This run uses the IHP SG13G2 PDK with a modified .lib file. The gates' delay, capacitance and power values were changed, so the results differ from those of the original IHP SG13G2. The other PDK files (.lef, .gds, wire RC) are unchanged.

--- src/rtl/fetch_unit_if.sv ---
`default_nettype none
// ============================================================================
//  Module      : fetch_if
//  Description : Instruction-memory and issue handshake bundle of fetch_unit.
//  Revision    : 1.0  initial release
// ============================================================================
interface fetch_if;
    logic        imem_req;
    logic [11:0] imem_addr;
    logic        imem_ack;
    logic [15:0] imem_rdata;
    logic [3:0]  op;
    logic [11:0] operand;
    logic        issue_valid;
    logic        issue_ready;
    logic        jump;
    logic        branch;
    logic        acc_zero;

    modport master (
        output imem_req, imem_addr, op, operand, issue_valid,
        input  imem_ack, imem_rdata, issue_ready, jump, branch, acc_zero
    );

    modport slave (
        input  imem_req, imem_addr, op, operand, issue_valid,
        output imem_ack, imem_rdata, issue_ready, jump, branch, acc_zero
    );
endinterface
`default_nettype wire

--- src/rtl/fetch_unit.sv ---
`default_nettype none
// ============================================================================
//  Module      : fetch_unit
//  Description : Instruction fetch/issue sequencer with PC update on issue.
//                Define FETCH_UNIT_PREFETCH_EN for a one-entry prefetch buffer.
//  Revision    : 1.0  initial release
// ============================================================================
module fetch_unit #(
    parameter logic [11:0] RESET_PC = 12'h000
) (
    input  wire         clk,
    input  wire         rst,
    input  wire         run,
    fetch_if.master     bus,
    output logic [11:0] pc
);

    localparam logic [1:0] S_IDLE  = 2'd0;
    localparam logic [1:0] S_FETCH = 2'd1;
    localparam logic [1:0] S_ISSUE = 2'd2;
`ifdef FETCH_UNIT_PREFETCH_EN
    localparam logic [1:0] S_DROP  = 2'd3;
`endif

    logic [1:0]  r_state, w_state_nxt;
    logic [11:0] r_pc, w_pc_nxt;
    logic [15:0] r_ir, w_ir_nxt;
    logic        w_req;
    logic [11:0] w_addr;
    logic        w_valid;
    logic        w_hs;
    logic        w_taken;
    logic [11:0] w_pc_inc;
`ifdef FETCH_UNIT_PREFETCH_EN
    logic [15:0] r_buf, w_buf_nxt;
    logic        r_buf_valid, w_buf_valid_nxt;
    logic [11:0] r_drop_addr, w_drop_addr_nxt;
`endif

    assign w_pc_inc = r_pc + 12'd1;
    assign w_hs     = (r_state == S_ISSUE) && bus.issue_ready;
    assign w_taken  = bus.jump || (bus.branch && bus.acc_zero);

    always_comb begin
        w_state_nxt = r_state;
        w_pc_nxt    = r_pc;
        w_ir_nxt    = r_ir;
        w_req       = 1'b0;
        w_addr      = r_pc;
        w_valid     = 1'b0;
`ifdef FETCH_UNIT_PREFETCH_EN
        w_buf_nxt       = r_buf;
        w_buf_valid_nxt = r_buf_valid;
        w_drop_addr_nxt = r_drop_addr;
`endif
        case (r_state)
            S_IDLE: begin
                if (run) w_state_nxt = S_FETCH;
            end
            S_FETCH: begin
                w_req = 1'b1;
                if (bus.imem_ack) begin
                    w_ir_nxt    = bus.imem_rdata;
                    w_state_nxt = S_ISSUE;
                end
            end
            S_ISSUE: begin
                w_valid = 1'b1;
`ifdef FETCH_UNIT_PREFETCH_EN
                w_req  = !r_buf_valid;
                w_addr = w_pc_inc;
                if (w_hs) begin
                    w_pc_nxt        = w_taken ? r_ir[11:0] : w_pc_inc;
                    w_buf_valid_nxt = 1'b0;
                    // An unacked prefetch cannot be withdrawn; drain it before leaving.
                    if (w_req && !bus.imem_ack && (w_taken || !run)) begin
                        w_drop_addr_nxt = w_pc_inc;
                        w_state_nxt     = S_DROP;
                    end else if (!run) begin
                        w_state_nxt = S_IDLE;
                    end else if (w_taken) begin
                        w_state_nxt = S_FETCH;
                    end else if (r_buf_valid) begin
                        w_ir_nxt = r_buf;
                    end else if (bus.imem_ack) begin
                        w_ir_nxt = bus.imem_rdata;
                    end else begin
                        // New pc equals the prefetch address, so FETCH continues the same request.
                        w_state_nxt = S_FETCH;
                    end
                end else if (w_req && bus.imem_ack) begin
                    w_buf_nxt       = bus.imem_rdata;
                    w_buf_valid_nxt = 1'b1;
                end
`else
                if (w_hs) begin
                    w_pc_nxt    = w_taken ? r_ir[11:0] : w_pc_inc;
                    w_state_nxt = run ? S_FETCH : S_IDLE;
                end
`endif
            end
`ifdef FETCH_UNIT_PREFETCH_EN
            S_DROP: begin
                w_req  = 1'b1;
                w_addr = r_drop_addr;
                if (bus.imem_ack) w_state_nxt = run ? S_FETCH : S_IDLE;
            end
`endif
            default: w_state_nxt = S_IDLE;
        endcase
    end

    always_ff @(posedge clk or posedge rst) begin
        if (rst) begin
            r_state <= S_IDLE;
            r_pc    <= RESET_PC;
            r_ir    <= 16'h0000;
`ifdef FETCH_UNIT_PREFETCH_EN
            r_buf       <= 16'h0000;
            r_buf_valid <= 1'b0;
            r_drop_addr <= 12'h000;
`endif
        end else begin
            r_state <= w_state_nxt;
            r_pc    <= w_pc_nxt;
            r_ir    <= w_ir_nxt;
`ifdef FETCH_UNIT_PREFETCH_EN
            r_buf       <= w_buf_nxt;
            r_buf_valid <= w_buf_valid_nxt;
            r_drop_addr <= w_drop_addr_nxt;
`endif
        end
    end

    assign bus.imem_req    = w_req;
    assign bus.imem_addr   = w_addr;
    assign bus.issue_valid = w_valid;
    assign bus.op          = w_valid ? r_ir[15:12] : 4'h0;
    assign bus.operand     = w_valid ? r_ir[11:0] : 12'h000;
    assign pc              = r_pc;

endmodule
`default_nettype wire
--- src/flat_wrapper.sv ---
// flat-port wrapper written by rule: the top's interface ports become plain ports
module fetch_unit_flat 
#(
    parameter logic [11:0] RESET_PC = 12'h000
)
  (clk, rst, run, pc, bus_imem_req, bus_imem_addr, bus_op, bus_operand, bus_issue_valid, bus_imem_ack, bus_imem_rdata, bus_issue_ready, bus_jump, bus_branch, bus_acc_zero);
  fetch_if bus_i ();
  input  wire clk;
  input  wire rst;
  input  wire run;
  output logic [11:0] pc;
  output wire logic [$bits(bus_i.imem_req)-1:0] bus_imem_req;
  output wire logic [$bits(bus_i.imem_addr)-1:0] bus_imem_addr;
  output wire logic [$bits(bus_i.op)-1:0] bus_op;
  output wire logic [$bits(bus_i.operand)-1:0] bus_operand;
  output wire logic [$bits(bus_i.issue_valid)-1:0] bus_issue_valid;
  input wire logic [$bits(bus_i.imem_ack)-1:0] bus_imem_ack;
  input wire logic [$bits(bus_i.imem_rdata)-1:0] bus_imem_rdata;
  input wire logic [$bits(bus_i.issue_ready)-1:0] bus_issue_ready;
  input wire logic [$bits(bus_i.jump)-1:0] bus_jump;
  input wire logic [$bits(bus_i.branch)-1:0] bus_branch;
  input wire logic [$bits(bus_i.acc_zero)-1:0] bus_acc_zero;
  assign bus_imem_req = bus_i.imem_req;
  assign bus_imem_addr = bus_i.imem_addr;
  assign bus_op = bus_i.op;
  assign bus_operand = bus_i.operand;
  assign bus_issue_valid = bus_i.issue_valid;
  assign bus_i.imem_ack = bus_imem_ack;
  assign bus_i.imem_rdata = bus_imem_rdata;
  assign bus_i.issue_ready = bus_issue_ready;
  assign bus_i.jump = bus_jump;
  assign bus_i.branch = bus_branch;
  assign bus_i.acc_zero = bus_acc_zero;
  fetch_unit #(.RESET_PC(RESET_PC)) u_core (.clk(clk), .rst(rst), .run(run), .bus(bus_i), .pc(pc));
endmodule
--- config.mk ---
export PLATFORM = ihp-sg13g2
export DESIGN_NAME = fetch_unit_flat
export DESIGN_NICKNAME = d
export VERILOG_FILES = /design/src/rtl/fetch_unit_if.sv /design/src/rtl/fetch_unit.sv /design/src/flat_wrapper.sv
export SDC_FILE = /design/constraint.sdc
export NUM_CORES = 1
export LEC_CHECK = 0
export BUFFER_PORTS_ARGS = -buffer_cell sg13g2_buf_1
export CAP_MARGIN = 15
export CORE_UTILIZATION = 35
export DETAILED_ROUTE_END_ITERATION = 12
export GPL_TIMING_DRIVEN = 0
export LIB_FILES = /design/modified/sg13g2_stdcell_typ_1p20V_25C.lib
export PLACE_DENSITY = 0.71
export SLEW_MARGIN = 5
export SYNTH_ARGS = -nofsm -noshare
export SYNTH_HDL_FRONTEND = slang
export SYNTH_SLANG_ARGS = --single-unit
export TNS_END_PERCENT = 20
--- constraint.sdc ---
create_clock -name clk -period 1.5 [get_ports clk]
set_input_delay 0.075 -clock clk [delete_from_list [all_inputs] [get_ports clk]]
set_output_delay 0.075 -clock clk [all_outputs]
set_load 0.01 [all_outputs]
--- ihp-sg13g2_excerpts/config.mk ---
# Excerpt of ihp-sg13g2/config.mk
# The design's config.mk overrides what is set with ?=.
export DONT_USE_CELLS += \
sg13g2_lgcp_1 \
sg13g2_sighold \
sg13g2_slgcp_1 \
sg13g2_dfrbp_2
export IO_PLACER_V ?= Metal2
export IO_PLACER_H ?= Metal3
export MIN_ROUTING_LAYER    ?= Metal2
export MAX_ROUTING_LAYER    ?= Metal5
--- ihp-sg13g2_excerpts/tech.lef ---
# Excerpt of ihp-sg13g2/lef/sg13g2_tech.lef
LAYER Metal2
  TYPE ROUTING ;
  DIRECTION VERTICAL ;
  PITCH 0.48 ;
  WIDTH 0.20 ;
END Metal2
LAYER Metal3
  TYPE ROUTING ;
  DIRECTION HORIZONTAL ;
  PITCH 0.42 ;
  WIDTH 0.20 ;
END Metal3
LAYER Metal4
  TYPE ROUTING ;
  DIRECTION VERTICAL ;
  PITCH 0.48 ;
  WIDTH 0.20 ;
END Metal4
LAYER Metal5
  TYPE ROUTING ;
  DIRECTION HORIZONTAL ;
  PITCH 0.42 ;
  WIDTH 0.20 ;
END Metal5
# Excerpt of ihp-sg13g2/lef/sg13g2_stdcell.lef
SITE CoreSite
  CLASS CORE ;
  SIZE 0.48 BY 3.78 ;
END CoreSite
--- ihp-sg13g2_excerpts/setRC.tcl ---
# Excerpt of ihp-sg13g2/setRC.tcl
# kohm/um and pF/um, for estimates until the routed wires are extracted.
set_layer_rc -layer Metal2 -resistance 2.53519E-03 -capacitance 1.69121E-04
set_layer_rc -layer Metal3 -resistance 1.54329E-03 -capacitance 1.82832E-04
set_layer_rc -layer Metal4 -resistance 6.31424E-04 -capacitance 1.66454E-04
set_layer_rc -layer Metal5 -resistance 6.84051E-04 -capacitance 8.57431E-05
set_wire_rc -signal -resistance 2.07259E-03 -capacitance 1.73072E-04
set_wire_rc -clock -resistance 2.48603E-03 -capacitance 1.44812E-04
--- ihp-sg13g2_excerpts/modified/cells.lib ---
/* Modified .lib (not the original IHP SG13G2 values) */
/* An excerpt, not the whole library; the values are the modified ones that the flow read. It holds,
   for a selection of cell families, the type with the most total area after synthesis of run 1.
   Some cells of the worst setup path after layout of run 1 are included. Some of that path's arcs
   have their delay table, with only the index points near the path's slews and loads. Of an arc's
   conditions, only those that set its delay on the path are kept. The other tables are samples, cut
   to their first index points. Everything else is left out. */
/* /design/modified/sg13g2_stdcell_typ_1p20V_25C.lib (modified) */
library (sg13g2_stdcell_typ_1p20V_25C) {
  delay_model : table_lookup;
  capacitive_load_unit (1,pf);
  leakage_power_unit : "1pW";
  time_unit : "1ns";
  voltage_unit : "1V";
  input_threshold_pct_fall : 50;
  input_threshold_pct_rise : 50;
  nom_voltage : 1.2;
  output_threshold_pct_fall : 50;
  output_threshold_pct_rise : 50;
  slew_lower_threshold_pct_fall : 20;
  slew_lower_threshold_pct_rise : 20;
  slew_upper_threshold_pct_fall : 80;
  slew_upper_threshold_pct_rise : 80;
  power_lut_template (POWER_7x7ds1) {
    variable_1 : input_transition_time;
    variable_2 : total_output_net_capacitance;
  }
  lu_table_template (TIMING_DELAY_7x7ds1) {
    variable_1 : input_net_transition;
    variable_2 : total_output_net_capacitance;
  }
  power_lut_template (passive_POWER_7x1ds1) {
    variable_1 : input_transition_time;
  }
  cell (sg13g2_a21oi_1) {
    area : 9.072;
    cell_leakage_power : 73.2653;
    pin (Y) {
      direction : "output";
      function : "!((A1*A2)+B1)";
    }
    pin (A1) {
      direction : "input";
      capacitance : 0.00289336;
    }
    pin (A2) {
      direction : "input";
      capacitance : 0.00292751;
    }
    pin (B1) {
      direction : "input";
      capacitance : 0.00276316;
    }
  }
  cell (sg13g2_a221oi_1) {
    area : 14.5152;
    pin (Y) {
      direction : "output";
      function : "!((A1*A2)+(B1*B2)+C1)";
      timing () {
        related_pin : "A1";
        timing_sense : negative_unate;
        timing_type : combinational;
        when : "(A2 * B1 * !B2 * !C1)";
        cell_rise (TIMING_DELAY_7x7ds1) {
          index_1 ("0.0966, 0.174");
          index_2 ("0.001, 0.0234");
          values ( \
            "0.171624, 0.429006", \
            "0.19661, 0.458156" \
          );
        }
      }
    }
    pin (A1) {
      direction : "input";
      capacitance : 0.00284789;
    }
    pin (A2) {
      direction : "input";
      capacitance : 0.00288237;
    }
    pin (B1) {
      direction : "input";
      capacitance : 0.00280755;
    }
    pin (B2) {
      direction : "input";
      capacitance : 0.00289977;
    }
    pin (C1) {
      direction : "input";
      capacitance : 0.00274166;
    }
  }
  cell (sg13g2_and2_1) {
    area : 9.072;
    cell_leakage_power : 100.455;
    pin (X) {
      direction : "output";
      function : "(A*B)";
      timing () {
        related_pin : "A";
        timing_sense : positive_unate;
        timing_type : combinational;
        cell_rise (TIMING_DELAY_7x7ds1) {
          index_1 ("0.0186, 0.0966");
          index_2 ("0.001, 0.0234, 0.039");
          values ( \
            "0.0881757, 0.179659, 0.237784", \
            "0.130988, 0.223766, 0.28179" \
          );
        }
      }
      internal_power () {
        related_pin : "B";
        rise_power (POWER_7x7ds1) {
          index_1 ("0.0186, 0.0966");
          index_2 ("0.001, 0.0234");
          values ( \
            "0.0055624, 0.00584888", \
            "0.00538691, 0.00564337" \
          );
        }
      }
    }
    pin (A) {
      direction : "input";
      capacitance : 0.00284767;
    }
    pin (B) {
      direction : "input";
      capacitance : 0.00284045;
    }
  }
  cell (sg13g2_buf_1) {
    area : 7.2576;
    cell_leakage_power : 52.9522;
    pin (X) {
      direction : "output";
      function : "A";
      timing () {
        related_pin : "A";
        timing_sense : positive_unate;
        timing_type : combinational;
        cell_rise (TIMING_DELAY_7x7ds1) {
          index_1 ("0.0186, 0.0966, 0.174");
          index_2 ("0.001, 0.0234");
          values ( \
            "0.0800184, 0.185657", \
            "0.133589, 0.240257", \
            "0.167099, 0.274954" \
          );
        }
      }
    }
    pin (A) {
      direction : "input";
      capacitance : 0.00178808;
    }
  }
  cell (sg13g2_dfrbpq_1) {
    area : 48.9888;
    cell_leakage_power : 255.258;
    pin (Q) {
      direction : "output";
      function : "IQ";
    }
    pin (CLK) {
      direction : "input";
      capacitance : 0.00290816;
      internal_power () {
        rise_power (passive_POWER_7x1ds1) {
          index_1 ("0.0186, 0.0966");
          values ( \
            "0.0109363, 0.0105539" \
          );
        }
      }
    }
    pin (D) {
      direction : "input";
      capacitance : 0.0014906;
    }
    pin (RESET_B) {
      direction : "input";
      capacitance : 0.00534099;
    }
    ff (IQ,IQN) {
      clear : "RESET_B'";
      clocked_on : "CLK";
      next_state : "D";
    }
  }
  cell (sg13g2_dfrbpq_2) {
    area : 50.8032;
    pin (Q) {
      direction : "output";
      function : "IQ";
      timing () {
        related_pin : "CLK";
        timing_sense : non_unate;
        timing_type : rising_edge;
        cell_rise (TIMING_DELAY_7x7ds1) {
          index_1 ("0.0186, 0.0966");
          index_2 ("0.001, 0.0468, 0.078");
          values ( \
            "0.281365, 0.401932, 0.475111", \
            "0.344447, 0.464999, 0.538122" \
          );
        }
      }
    }
    pin (CLK) {
      direction : "input";
      capacitance : 0.00291801;
    }
    pin (D) {
      direction : "input";
      capacitance : 0.00149444;
    }
    pin (RESET_B) {
      direction : "input";
      capacitance : 0.00538726;
    }
    ff (IQ,IQN) {
      clear : "RESET_B'";
      clocked_on : "CLK";
      next_state : "D";
    }
  }
  cell (sg13g2_inv_1) {
    area : 5.4432;
    cell_leakage_power : 41.5821;
    pin (Y) {
      direction : "output";
      function : "!(A)";
      timing () {
        related_pin : "A";
        timing_sense : negative_unate;
        timing_type : combinational;
        cell_rise (TIMING_DELAY_7x7ds1) {
          index_1 ("0.0186, 0.0966");
          index_2 ("0.001, 0.0234");
          values ( \
            "0.0304358, 0.125647", \
            "0.0589534, 0.188521" \
          );
        }
      }
    }
    pin (A) {
      direction : "input";
      capacitance : 0.00226529;
    }
  }
  cell (sg13g2_mux2_1) {
    area : 18.144;
    cell_leakage_power : 155.194;
    pin (X) {
      direction : "output";
      function : "(!S*A0)+(S*A1)";
      timing () {
        related_pin : "A0";
        timing_sense : positive_unate;
        timing_type : combinational;
        cell_rise (TIMING_DELAY_7x7ds1) {
          index_1 ("0.0186, 0.0966");
          index_2 ("0.001, 0.0234, 0.039");
          values ( \
            "0.105757, 0.200291, 0.259712", \
            "0.153296, 0.248276, 0.307826" \
          );
        }
      }
      internal_power () {
        related_pin : "S";
        rise_power (POWER_7x7ds1) {
          index_1 ("0.0186, 0.0966, 0.174");
          index_2 ("0.001, 0.0234");
          values ( \
            "0.0105291, 0.0109705", \
            "0.0104231, 0.0108422", \
            "0.0103869, 0.0107239" \
          );
        }
      }
    }
    pin (A0) {
      direction : "input";
      capacitance : 0.00269713;
    }
    pin (A1) {
      direction : "input";
      capacitance : 0.00279807;
    }
    pin (S) {
      direction : "input";
      capacitance : 0.0048988;
    }
  }
  cell (sg13g2_nand2b_1) {
    area : 9.072;
    cell_leakage_power : 114.47;
    pin (Y) {
      direction : "output";
      function : "!(!A_N*B)";
    }
    pin (A_N) {
      direction : "input";
      capacitance : 0.00213007;
    }
    pin (B) {
      direction : "input";
      capacitance : 0.0028741;
    }
  }
  cell (sg13g2_nand4_1) {
    area : 10.8864;
    pin (Y) {
      direction : "output";
      function : "!(A*B*C*D)";
      timing () {
        related_pin : "C";
        timing_sense : negative_unate;
        timing_type : combinational;
        cell_fall (TIMING_DELAY_7x7ds1) {
          index_1 ("0.0186, 0.0966");
          index_2 ("0.001, 0.0234");
          values ( \
            "0.128287, 0.416525", \
            "0.169841, 0.465105" \
          );
        }
      }
    }
    pin (A) {
      direction : "input";
      capacitance : 0.00272748;
    }
    pin (B) {
      direction : "input";
      capacitance : 0.00285982;
    }
    pin (C) {
      direction : "input";
      capacitance : 0.00287762;
    }
    pin (D) {
      direction : "input";
      capacitance : 0.00284937;
    }
  }
  cell (sg13g2_nor3_1) {
    area : 9.072;
    cell_leakage_power : 74.1656;
    pin (Y) {
      direction : "output";
      function : "!(A+B+C)";
    }
    pin (A) {
      direction : "input";
      capacitance : 0.00304109;
    }
    pin (B) {
      direction : "input";
      capacitance : 0.00305248;
    }
    pin (C) {
      direction : "input";
      capacitance : 0.00292775;
    }
  }
  cell (sg13g2_nor3_2) {
    area : 16.3296;
    pin (Y) {
      direction : "output";
      function : "!(A+B+C)";
      timing () {
        related_pin : "A";
        timing_sense : negative_unate;
        timing_type : combinational;
        cell_rise (TIMING_DELAY_7x7ds1) {
          index_1 ("0.0966, 0.174, 0.3294");
          index_2 ("0.001, 0.0468");
          values ( \
            "0.151825, 0.482994", \
            "0.17564, 0.517773", \
            "0.205653, 0.580485" \
          );
        }
      }
    }
    pin (A) {
      direction : "input";
      capacitance : 0.00581729;
    }
    pin (B) {
      direction : "input";
      capacitance : 0.00580932;
    }
    pin (C) {
      direction : "input";
      capacitance : 0.00562757;
    }
  }
  cell (sg13g2_o21ai_1) {
    area : 9.072;
    cell_leakage_power : 105.111;
    pin (Y) {
      direction : "output";
      function : "!((A1+A2)*B1)";
      timing () {
        related_pin : "A1";
        timing_sense : negative_unate;
        timing_type : combinational;
        cell_rise (TIMING_DELAY_7x7ds1) {
          index_1 ("0.0186, 0.0966");
          index_2 ("0.001, 0.0234");
          values ( \
            "0.104941, 0.351094", \
            "0.149697, 0.40197" \
          );
        }
      }
    }
    pin (A1) {
      direction : "input";
      capacitance : 0.00276467;
    }
    pin (A2) {
      direction : "input";
      capacitance : 0.00273929;
    }
    pin (B1) {
      direction : "input";
      capacitance : 0.0026319;
    }
  }
  cell (sg13g2_or3_1) {
    area : 12.7008;
    cell_leakage_power : 78.0307;
    pin (X) {
      direction : "output";
      function : "(A+B+C)";
      timing () {
        related_pin : "A";
        timing_sense : positive_unate;
        timing_type : combinational;
        cell_rise (TIMING_DELAY_7x7ds1) {
          index_1 ("0.0186, 0.0966, 0.174");
          index_2 ("0.001, 0.0234, 0.039");
          values ( \
            "0.0690753, 0.141451, 0.18822", \
            "0.112823, 0.18562, 0.232347", \
            "0.142566, 0.216532, 0.263218" \
          );
        }
      }
    }
    pin (A) {
      direction : "input";
      capacitance : 0.00238669;
    }
    pin (B) {
      direction : "input";
      capacitance : 0.00232542;
    }
    pin (C) {
      direction : "input";
      capacitance : 0.00221083;
    }
  }
}
# results with the modified .lib
* Use of the excerpt's cells after synthesis of run 1 *
instances and area
  cell              count  area of all instances (um^2)
  dfrbpq_1          30     1469.7
  mux2_1            16     290.3
  and2_1            16     145.2
  a21oi_1           15     136.1
  buf_1             15     108.9
  o21ai_1           11     99.8
  nand2b_1          5      45.4
  nor3_1            5      45.4
  a221oi_1          3      43.5
  inv_1             8      43.5
  nand4_1           3      32.7
  or3_1             2      25.4
  nor3_2            1      16.3
  other types (18)  36     404.5
  all cells         166    2906.5

* Cell delays on the worst setup path of the routed design of run 1 *
Extracted parasitics: loads include the wires, and delays are computed at the effective capacitance, not at the whole load.

launch
  kind = reg-to-reg
  clock arrival at the launching flip-flop = 0.3649 ns

arc by arc
  cell      arc       edge in and out  wire delay to the input (ns)  input slew (ns)  fanout  load capacitance (pF)  cell delay (ns)
  dfrbpq_2  CLK -> Q  rise -> rise     0.0000                        0.0581           6       0.0206                 0.3648
  nand4_1   C -> Y    rise -> fall     0.0002                        0.0907           2       0.0131                 0.3258
  nor3_2    A -> Y    fall -> rise     0.0002                        0.2856           4       0.0265                 0.4002
  nand3_1   B -> Y    rise -> fall     0.0006                        0.3340           1       0.0044                 0.2408
  a221oi_1  A1 -> Y   fall -> rise     0.0000                        0.1642           1       0.0029                 0.2158

at the end point
  arrival time = 1.9133 ns
  data required time = 1.6221 ns
  path slack = -0.2912 ns

# results with the modified .lib
==> results.sh, run 1 <==
export IMPL_syn_cell_area_sq_mm=0.00291
export IMPL_reg2reg_depth=4
export IMPL_tap_cells=0
export IMPL_drc=0
export IMPL_violations="negative setup slack"
export IMPL_areaGrowthSynthToFinish_pct=54.4
export IMPL_grt_max_degree=9
export IMPL_power_static_leakage_uw=0.166
export IMPL_dr_pass1_iters=4
export IMPL_diodes=0
export IMPL_syn_area_per_cell_sq_um=17.5
export IMPL_crit_required_ns=1.62
export IMPL_period_share_pct=119
export IMPL_clock_path_buffers=2
export IMPL_initial_utilization_pct=36.9
export IMPL_coreArea_sq_mm=0.00789
export IMPL_io_pins=66
export IMPL_wl_per_cell_microns=24.6
export IMPL_ant_nets=0
export IMPL_pre_cts_ws_ns=-0.587
export IMPL_tightest_slew_ns=0.390
export IMPL_min_path_type="in2reg"
export IMPL_routed_wl_microns=7380
export IMPL_end_kind="flip-flop"
export IMPL_grt_pass1_wl_microns=11200
export IMPL_track_usage_pct=6.50
export IMPL_synth_seq_cells=30
export IMPL_slew_headroom_pct=84.4
export IMPL_rows=23
export IMPL_cap_violations=0
export IMPL_final_common_cell="buf_1"
export IMPL_vias=1646
export IMPL_ys_warnings_count=1
export IMPL_crit_arrival_ns=1.91
export IMPL_rsz0062_at_grt="true"
export IMPL_synthDistinctLibCells=31
export IMPL_htree_levels=3
export IMPL_viasPerCell=5.49
export IMPL_period_minus_slack_ns=1.79
export IMPL_ir_worst_vdd_v=0.00976
export IMPL_antenna_found_initial=0
export IMPL_yosysSeqAreaShare_pct=50.6
export IMPL_crit_fanout=6
export IMPL_drive_gt1_share_pct=25.3
export IMPL_whs_path_depth=2
export IMPL_die_h_microns=126
export IMPL_cts_sinks=30
export IMPL_fillers=423
export IMPL_cts_buffers=9
export IMPL_cts_tree="built"
export IMPL_fin_ws_ns=-0.291
export IMPL_maxSlewViolCount=0
export IMPL_grt_overflow_total=0
export IMPL_place_gp_congestion=0.497
export IMPL_grt_pass1_vias=1680
export IMPL_portBuffers=65
export IMPL_synth_cells=166
export IMPL_whs_ns=0.0964
export IMPL_fp_dieW_microns=126
export IMPL_place_hpwl_microns=5340
export IMPL_worst_setup_path_type="reg2reg"
export IMPL_fin_util_pct=56.9
export IMPL_max_clock_freq_mhz=558
export IMPL_syn_nets=190
export IMPL_finalNetCount=320
export IMPL_drv_fanout=0
export IMPL_finalHoldViolCount=0
export IMPL_clock_latency_ns=0.37
export IMPL_fin_setup_tns_ns=-4.02
export IMPL_cp_start_kind="flip-flop"
export IMPL_setup_viol=36
export IMPL_first_iter_violations=98
export IMPL_power_per_cell_area_mw_per_mm2=805
export IMPL_finalPower_uw=3610
export IMPL_skew_ns=0.00961
export IMPL_status="finished, violations left"
export IMPL_dieArea_sq_mm=0.0159
export IMPL_final_cell_mix="90 x buf_1, 20 x buf_2, 19 x dfrbpq_1"
export IMPL_root_buffer="buf_4"
export IMPL_cts_clk_slew_worst_paths_ns=0.06
==> flip-flops by register name, summed over array words and instances (netlist names) <==
| signal | flops |
|---|---|
| u_core.bus.imem_addr | 12 |
| u_core.r_ir | 16 |
| u_core.r_state | 2 |
==> stage by stage <==
step,std cells,instance area [sq um]
after global placement,231,3390
after floorplan,166,2920
after global routing,300,4490
after detailed placement,244,3490
final,300,4490
after CTS,287,4310
==> worst max-delay path, cell delays in order (launching register included) <==
cell      delay (ns)
dfrbpq_2        0.36
nand4_1         0.33
nor3_2          0.40
nand3_1         0.24
a221oi_1        0.22
==> final timing paths <==
check,startpoint,endpoint,slack (ns)
worst max-delay path,u_core.bus.imem_addr[5],u_core.bus.imem_addr[11],-0.29
worst min-delay path,bus_issue_ready,u_core.r_state[1],0.1
worst max register to register,u_core.bus.imem_addr[5],u_core.bus.imem_addr[11],-0.29
worst min register to register,u_core.r_ir[14],u_core.r_ir[14],0.53
max in group asynchronous,rst,u_core.r_ir[2],0.40
min in group asynchronous,rst,u_core.bus.imem_addr[5],0.55
==> metal layers <==
metal | share of wire [%] | global-route usage [%] | wire length (microns)
Metal2 | 54 | 16.4 | 4000
Metal3 | 43 | 10.2 | 3200
Metal4 | 2.5 | 0.180 | 187
Metal5 | 0 | 0 | 0
==> power by group <==
part / internal, uW / total, uW / switching [uW]
clock: 250 / 438 / 188
sequential: 1590 / 1790 / 200
combinational: 757 / 1380 / 621
total: 2600 / 3610 / 1010
==> layout make-up <==
| type | count | area (sq um) | share of cell area (%) |
|---|---|---|---|
| multi-input cells | 108 | 1270 | 28.3 |
| flip-flops and latches | 30 | 1490 | 33.2 |
| plain buffers | 19 | 214 | 4.77 |
| repair buffers | 119 | 1270 | 28.4 |
| clock buffers | 15 | 189 | 4.21 |
| inverters | 9 | 52.6 | 1.17 |
==> Yosys cell counts <==
library cell | count | area, sq um
a21o_1 | 2 | 25.4
a21oi_1 | 15 | 136
a221oi_1 | 3 | 43.5
a22oi_1 | 4 | 43.4
and2_1 | 16 | 145
and4_1 | 2 | 29.0
buf_1 | 15 | 109
buf_4 | 3 | 43.5
buf_8 | 1 | 23.6
dfrbpq_1 | 30 | 1470
inv_1 | 8 | 43.5
inv_2 | 1 | 7.26
mux2_1 | 16 | 290
nand2_1 | 3 | 21.8
nand2_2 | 1 | 10.9
nand2b_1 | 5 | 45.4
nand3_1 | 4 | 36.3
nand3b_1 | 2 | 25.4
nand4_1 | 3 | 32.7
nor2_1 | 6 | 43.5
nor2_2 | 1 | 10.9
nor2b_2 | 1 | 12.7
nor3_1 | 5 | 45.4
nor3_2 | 1 | 16.3
nor4_1 | 1 | 10.9
nor4_2 | 1 | 21.8
o21ai_1 | 11 | 99.8
or2_1 | 1 | 9.07
or3_1 | 2 | 25.4
or3_2 | 1 | 14.5
or4_1 | 1 | 14.5
==> repair_timing <==
| action | in CTS | in global routing |
|---|---|---|
| resized for setup | 53 | 14 |
| endpoints found under the hold margin | 16 | 1 |
| gates cloned | 0 | 0 |
| pin swaps | 8 | 8 |
| setup buffers | 12 | 12 |
| hold buffers | 16 | 1 |
| setup endpoints to repair | 37 | 39 |
==> cells by family (layout without fill, tap and decap cells) <==
group           Yosys count  in the layout  share of synthesized area, %
simple gates             57             57                          19.7
compound gates           35             35                          12.0
flops                    30             30                          50.6
buf+inv                  28            162                          7.80
mux                      16             16                          9.99
Power figures use the tool's default switching activity.
==> inputs of run 2 (changes only) <==
==> constraint.sdc (replaced) <==
create_clock -name clk -period 1.5 [get_ports clk]
set_input_delay 0.225 -clock clk [delete_from_list [all_inputs] [get_ports clk]]
set_output_delay 0.225 -clock clk [all_outputs]
set_load 0.01 [all_outputs]
# results with the modified .lib
==> run 2 against run 1 <==
Net effect:
- the flow still finishes with violations (negative setup slack)
- critical path depth increased by 2
- total power decreased by 3.7%
- first-iteration DRC count decreased by 24%
- die area unchanged
- worst hold slack improved by 0.0085 ns
- via count decreased by 6.7%
- final cell count decreased by 11%
- count of clock-buffer cells in the layout unchanged
- register-to-register slack about the same
- non-clock buffer count decreased by 33
- highest routed layer unchanged
==> results.sh, run 2 (synthesis results as in run 1) <==
export IMPL_top_register="u_core.r_ir"
export IMPL_fin_ws_ns=-0.322
export IMPL_dr_pass1_iters=4
export IMPL_power_static_leakage_uw=0.181
export IMPL_skew_ns=0.00799
export IMPL_place_hpwl_microns=5340
export IMPL_final_common_cell="buf_1"
export IMPL_track_usage_pct=6.22
export IMPL_drc=0
export IMPL_reg2reg_depth=4
export IMPL_coreArea_sq_mm=0.00789
export IMPL_worst_setup_path_type="reg2out"
export IMPL_status="finished, violations left"
export IMPL_r2r_start="u_core.bus.imem_addr[6]"
export IMPL_crit_arrival_ns=1.60
export IMPL_clock_latency_ns=0.38
export IMPL_drive_gt1_share_pct=25.5
export IMPL_p_seq_share_pct=52.1
export IMPL_vias=1535
export IMPL_root_buffer="buf_4"
export IMPL_pwr_share_clk_pct=12.7
export IMPL_ctsHoldBuffers=0
export IMPL_grt_max_degree=9
export IMPL_tap_cells=0
export IMPL_switching_share_pct=27.6
export IMPL_cts_clk_slew_worst_paths_ns=0.06
export IMPL_rows=23
export IMPL_end_kind="output pin"
export IMPL_r2r_setup_slack_ns=-0.28
export IMPL_comb_power_share_pct=35.3
export IMPL_first_iter_violations=74
export IMPL_dieArea_sq_mm=0.0159
export IMPL_wl_per_cell_microns=25.4
export IMPL_initial_utilization_pct=36.9
export IMPL_finalHoldViolCount=0
export IMPL_rsz0062_at_grt="true"
export IMPL_whs_path_depth=3
export IMPL_p_int_uw=2520
export IMPL_period_minus_slack_ns=1.82
export IMPL_whs_ns=0.105
export IMPL_cp_start_kind="flip-flop"
export IMPL_ir_worst_vdd_v=0.00870
export IMPL_portBuffers=65
export IMPL_finalNetCount=287
export IMPL_final_cell_count_no_fill=267
export IMPL_place_gp_congestion=0.497
export IMPL_min_path_type="in2reg"
export IMPL_timing_rr_end="u_core.bus.imem_addr[11]"
export IMPL_crit_fanout=8
export IMPL_drv_fanout=0
export IMPL_grt_overflow_total=0
export IMPL_antenna_found_initial=0
export IMPL_regArea_sq_mm=0.00148
export IMPL_cts_tree="built"
export IMPL_routed_wl_microns=6770
export IMPL_period_share_pct=121
export IMPL_clock_path_buffers=2
export IMPL_io_pins=66
export IMPL_cts_buffers=9
export IMPL_violations="negative setup slack"
export IMPL_fillers=456
export IMPL_diodes=0
export IMPL_grt_pass1_wl_microns=10700
export IMPL_dpl_cell_area_sq_mm=0.00349
export IMPL_setup_viol=38
export IMPL_tightest_slew_ns=0.384
export IMPL_viasPerCell=5.75
export IMPL_multi_input_area_sq_mm=0.00125
export IMPL_die_h_microns=126
export IMPL_min_delay_start="run"
export IMPL_cts_sinks=30
export IMPL_ant_nets=0
export IMPL_cap_violations=0
export IMPL_final_cell_mix="75 x buf_1, 22 x dfrbpq_1, 19 x buf_2"
export IMPL_stdcell_area_sq_mm=0.00402
export IMPL_switchingPower_uw=960
export IMPL_crit_required_ns=1.27
export IMPL_maxSlewViolCount=0
export IMPL_holdPathEnd="u_core.r_state[0]"
export IMPL_htree_levels=3
export IMPL_fp_dieW_microns=126
export IMPL_areaGrowthSynthToFinish_pct=38.5
export IMPL_slew_headroom_pct=84.7
export IMPL_grt_pass1_vias=1604
export IMPL_largest_reg_flops=16
export IMPL_max_clock_freq_mhz=549
export IMPL_placed_cells=244
export IMPL_power_per_cell_area_mw_per_mm2=864
run 2: cell count changes in the layout (fill, tap and decap cells not counted), sizes merged:
cell | previous run | this run
dlygate4sd3 | 17 | 0
buf | 136 | 120
run 2: final cells by class:
type / instances / area share, %
Sequential cell: 30 / 36.9
Multi-Input combinational cell: 108 / 31.0
Timing Repair Buffer: 86 / 20.8
Buffer: 19 / 5.32
Clock buffer: 15 / 4.69
Inverter: 9 / 1.31
run 2: metal layers:
layer / vias up / routed length (microns) / part of all wire [%] / track usage (%)
Metal4: 0 / 159 / 2.3 / 0.419
Metal1: 805 / - / - / -
Metal5: - / 0 / 0 / 0
Metal3: 35 / 3070 / 45 / 10.0
Metal2: 695 / 3550 / 52 / 15.1
run 2: power groups by stage:
stage	Clock (uW)	Sequential, uW	Combinational, uW
floorplan	0	1790	655
detailed placement	0	1830	1020
CTS	447	1810	1200
global placement	0	1830	956
global route	485	1870	1360
finish	440	1810	1230
run 2: critical path, stage by stage, from the launching register on:
cell      delay [ns]
dfrbpq_2        0.34
nor2b_2         0.20
buf_8           0.18
buf_16          0.12
buf_16          0.11
and2_1          0.12
buf_2           0.14
run 2: timing repair:
item | in CTS | in global routing
gates resized for setup | 51 | 6
pin swaps | 7 | 2
setup buffers | 7 | 1
endpoints found under the setup margin | 39 | 46
cloned | 0 | 0
hold endpoints to repair | 0 | 0
run 2: how the worst max path moves through the flow:
stage / endpoint / startpoint / slack (ns)
after floorplan: u_core.bus.imem_addr[10] / u_core.bus.imem_addr[2] / -0.01
after global placement: u_core.bus.imem_addr[9] / rst / -0.40
after detailed placement: u_core.bus.imem_addr[11] / u_core.r_state[1] / -0.59
after CTS: bus_operand[9] / u_core.r_state[1] / -0.31
after global routing: bus_operand[9] / u_core.r_state[1] / -0.44
final: bus_operand[9] / u_core.r_state[1] / -0.32
run 2: metrics by stage:
step	setup slack [ns]	util (%)	setup TNS, ns	power [uW]
after floorplan	-0.0107	-	-0.0143	2450
after global placement	-0.403	43.0	-16.85	2790
after detailed placement	-0.587	44.2	-14.40	2850
after CTS	-0.310	50.4	-5.73	3460
after global routing	-0.438	51.0	-11.19	3710
final	-0.322	51.0	-6.59	3480
==> inputs of run 3 (changes only) <==
==> constraint.sdc (replaced) <==
create_clock -name clk -period 1.6 [get_ports clk]
set_input_delay 0.24 -clock clk [delete_from_list [all_inputs] [get_ports clk]]
set_output_delay 0.24 -clock clk [all_outputs]
set_load 0.01 [all_outputs]
# results with the modified .lib
==> run 3 against run 2 <==
Net effect:
- clock skew up 0.0032 ns
- via count is 3.3% lower
- the flow still finishes with violations (negative setup slack)
- worst setup slack improved by 0.058 ns
- critical path type unchanged
- total power decreased by 7.9%
- sequential share of layout area rose by 0.48 points
- critical endpoint is now bus_operand[10]
- utilization down 0.71 points
- flip-flop and latch count did not move
- clock power decreased by 5.5%
- largest cell class unchanged
- register-to-register slack improved by 0.05 ns
- sequential power is 7% lower
==> results.sh, run 3 (synthesis results as in run 1) <==
export IMPL_dr_pass1_iters=4
export IMPL_status="finished, violations left"
export IMPL_place_gp_congestion=0.507
export IMPL_end_kind="output pin"
export IMPL_finalHoldViolCount=0
export IMPL_tightest_slew_ns=0.369
export IMPL_io_pins=66
export IMPL_htree_levels=3
export IMPL_clock_path_buffers=2
export IMPL_wl_per_cell_microns=24.6
export IMPL_drive_gt1_share_pct=22.9
export IMPL_crit_fanout=8
export IMPL_top_register="u_core.r_ir"
export IMPL_busiest_layer="Metal2"
export IMPL_cp_cell_sequence="nor2b_2 -> buf_8 -> buf_16 -> buf_16 -> and2_1 -> buf_2"
export IMPL_final_common_cell="buf_1"
export IMPL_die_h_microns=126
export IMPL_max_clock_freq_mhz=537
export IMPL_period_share_pct=116
export IMPL_grt_pass1_vias=1562
export IMPL_largest_reg_flops=16
export IMPL_portBuffers=65
export IMPL_holdPathEnd="u_core.r_state[0]"
export IMPL_setup_viol=31
export IMPL_use_metal2_pct=14.0
export IMPL_placed_cells=244
export IMPL_power_per_cell_area_mw_per_mm2=807
export IMPL_areaGrowthSynthToFinish_pct=36.5
export IMPL_coreArea_sq_mm=0.00789
export IMPL_cp_start_kind="flip-flop"
export IMPL_dieArea_sq_mm=0.0159
export IMPL_crit_arrival_ns=1.62
export IMPL_worst_setup_path_type="reg2out"
export IMPL_min_path_type="in2reg"
export IMPL_r2r_start="u_core.r_state[1]"
export IMPL_cts_clk_slew_worst_paths_ns=0.06
export IMPL_ant_nets=0
export IMPL_grt_pass1_wl_microns=10200
export IMPL_critPathBufInv=4
export IMPL_first_iter_violations=99
export IMPL_track_usage_pct=5.94
export IMPL_routed_wl_microns=6550
export IMPL_path_delay_family="buffers and inverters"
export IMPL_crit_required_ns=1.36
export IMPL_whs_ns=0.135
export IMPL_rows=23
export IMPL_cts_buffers=9
export IMPL_place_hpwl_microns=5180
export IMPL_fin_ws_ns=-0.263
export IMPL_fillers=465
export IMPL_tap_cells=0
export IMPL_antenna_found_initial=0
export IMPL_fp_dieW_microns=126
export IMPL_final_cell_mix="78 x buf_1, 23 x dfrbpq_1, 18 x buf_2"
export IMPL_crit_slowest_cell="dfrbpq_2"
export IMPL_skew_ns=0.0112
export IMPL_power_static_leakage_uw=0.182
export IMPL_critPathMostFrequentCell="buf_16"
export IMPL_viasPerCell=5.58
export IMPL_timing_rr_end="u_core.r_ir[5]"
export IMPL_maxSlewViolCount=0
export IMPL_cts_tree="built"
export IMPL_use_metal4_pct=0.180
export IMPL_grt_max_degree=9
export IMPL_cts_sinks=30
export IMPL_final_cell_count_no_fill=266
export IMPL_slowest_delay_ns=0.35
export IMPL_rsz0062_at_grt="true"
export IMPL_violations="negative setup slack"
export IMPL_ir_worst_vdd_v=0.00643
export IMPL_min_delay_start="run"
export IMPL_grt_overflow_total=0
export IMPL_initial_utilization_pct=36.9
export IMPL_cap_violations=0
export IMPL_ctsHoldBuffers=0
export IMPL_root_buffer="buf_4"
export IMPL_diodes=0
export IMPL_r2r_setup_slack_ns=-0.23
export IMPL_clock_latency_ns=0.37
export IMPL_whs_path_depth=3
export IMPL_drv_fanout=0
export IMPL_vias=1484
export IMPL_drc=0
export IMPL_slew_headroom_pct=85.3
export IMPL_reg2reg_depth=6
export IMPL_metal3_usage_pct=10.0
export IMPL_period_minus_slack_ns=1.86
export IMPL_finalNetCount=285
-- run 3: tightest hold or removal path: cells and delay by family --
| family | cells | cell delay [ns] |
|---|---|---|
| buf+inv | 2 | 0.13 |
| compound gates | 1 | 0.08 |
-- run 3: area by class of cell --
| type | count | area [sq um] | share of cell area, % |
|---|---|---|---|
| buffer | 19 | 214 | 5.40 |
| clock buffer | 16 | 196 | 4.94 |
| inverter | 9 | 50.8 | 1.28 |
| multi-input combinational | 108 | 1240 | 31.3 |
| sequential | 30 | 1480 | 37.4 |
| timing repair buffer | 84 | 782 | 19.7 |
-- run 3: metal layers --
layer | part of all wire, % | wire length [microns]
Metal2 | 51 | 3310
Metal4 | 3.3 | 219
Metal3 | 46 | 3000
Metal5 | 0.37 | 24
-- run 3: through the flow --
stage	area, sq um	total power (uW)	util (%)	setup WS, ns	TNS, ns
floorplan	2910	2280	-	0.0266	0
global placement	3380	2600	42.9	-0.316	-12.13
detailed placement	3480	2650	44.1	-0.497	-10.74
CTS	3880	3190	49.1	-0.262	-5.68
global route	3970	3420	50.3	-0.381	-9.81
finish	3970	3200	50.3	-0.263	-5.69
-- run 3: worst max path at each step --
stage,startpoint,to,slack (ns),cells after the start
4_1_cts,u_core.r_state[1],bus_operand[10],-0.26,6
3_3_place_gp,rst,u_core.bus.imem_addr[9],-0.32,2
6_report,u_core.r_state[1],bus_operand[10],-0.26,6
5_1_grt,u_core.r_state[1],bus_operand[10],-0.38,6
3_5_place_dp,u_core.r_state[1],bus_operand[10],-0.50,6
2_1_floorplan,u_core.bus.imem_addr[5],u_core.bus.imem_addr[11],0.03,4
-- run 3: report_power, final --
part	internal, uW	switching, uW
clock network	240	175
registers	1490	204
logic	599	499
-- run 3: repair_timing --
action / in CTS / in global routing
pin swaps: 3 / 3
setup buffers: 6 / 0
endpoints found under the setup margin: 36 / 39
resized for setup: 38 / 13
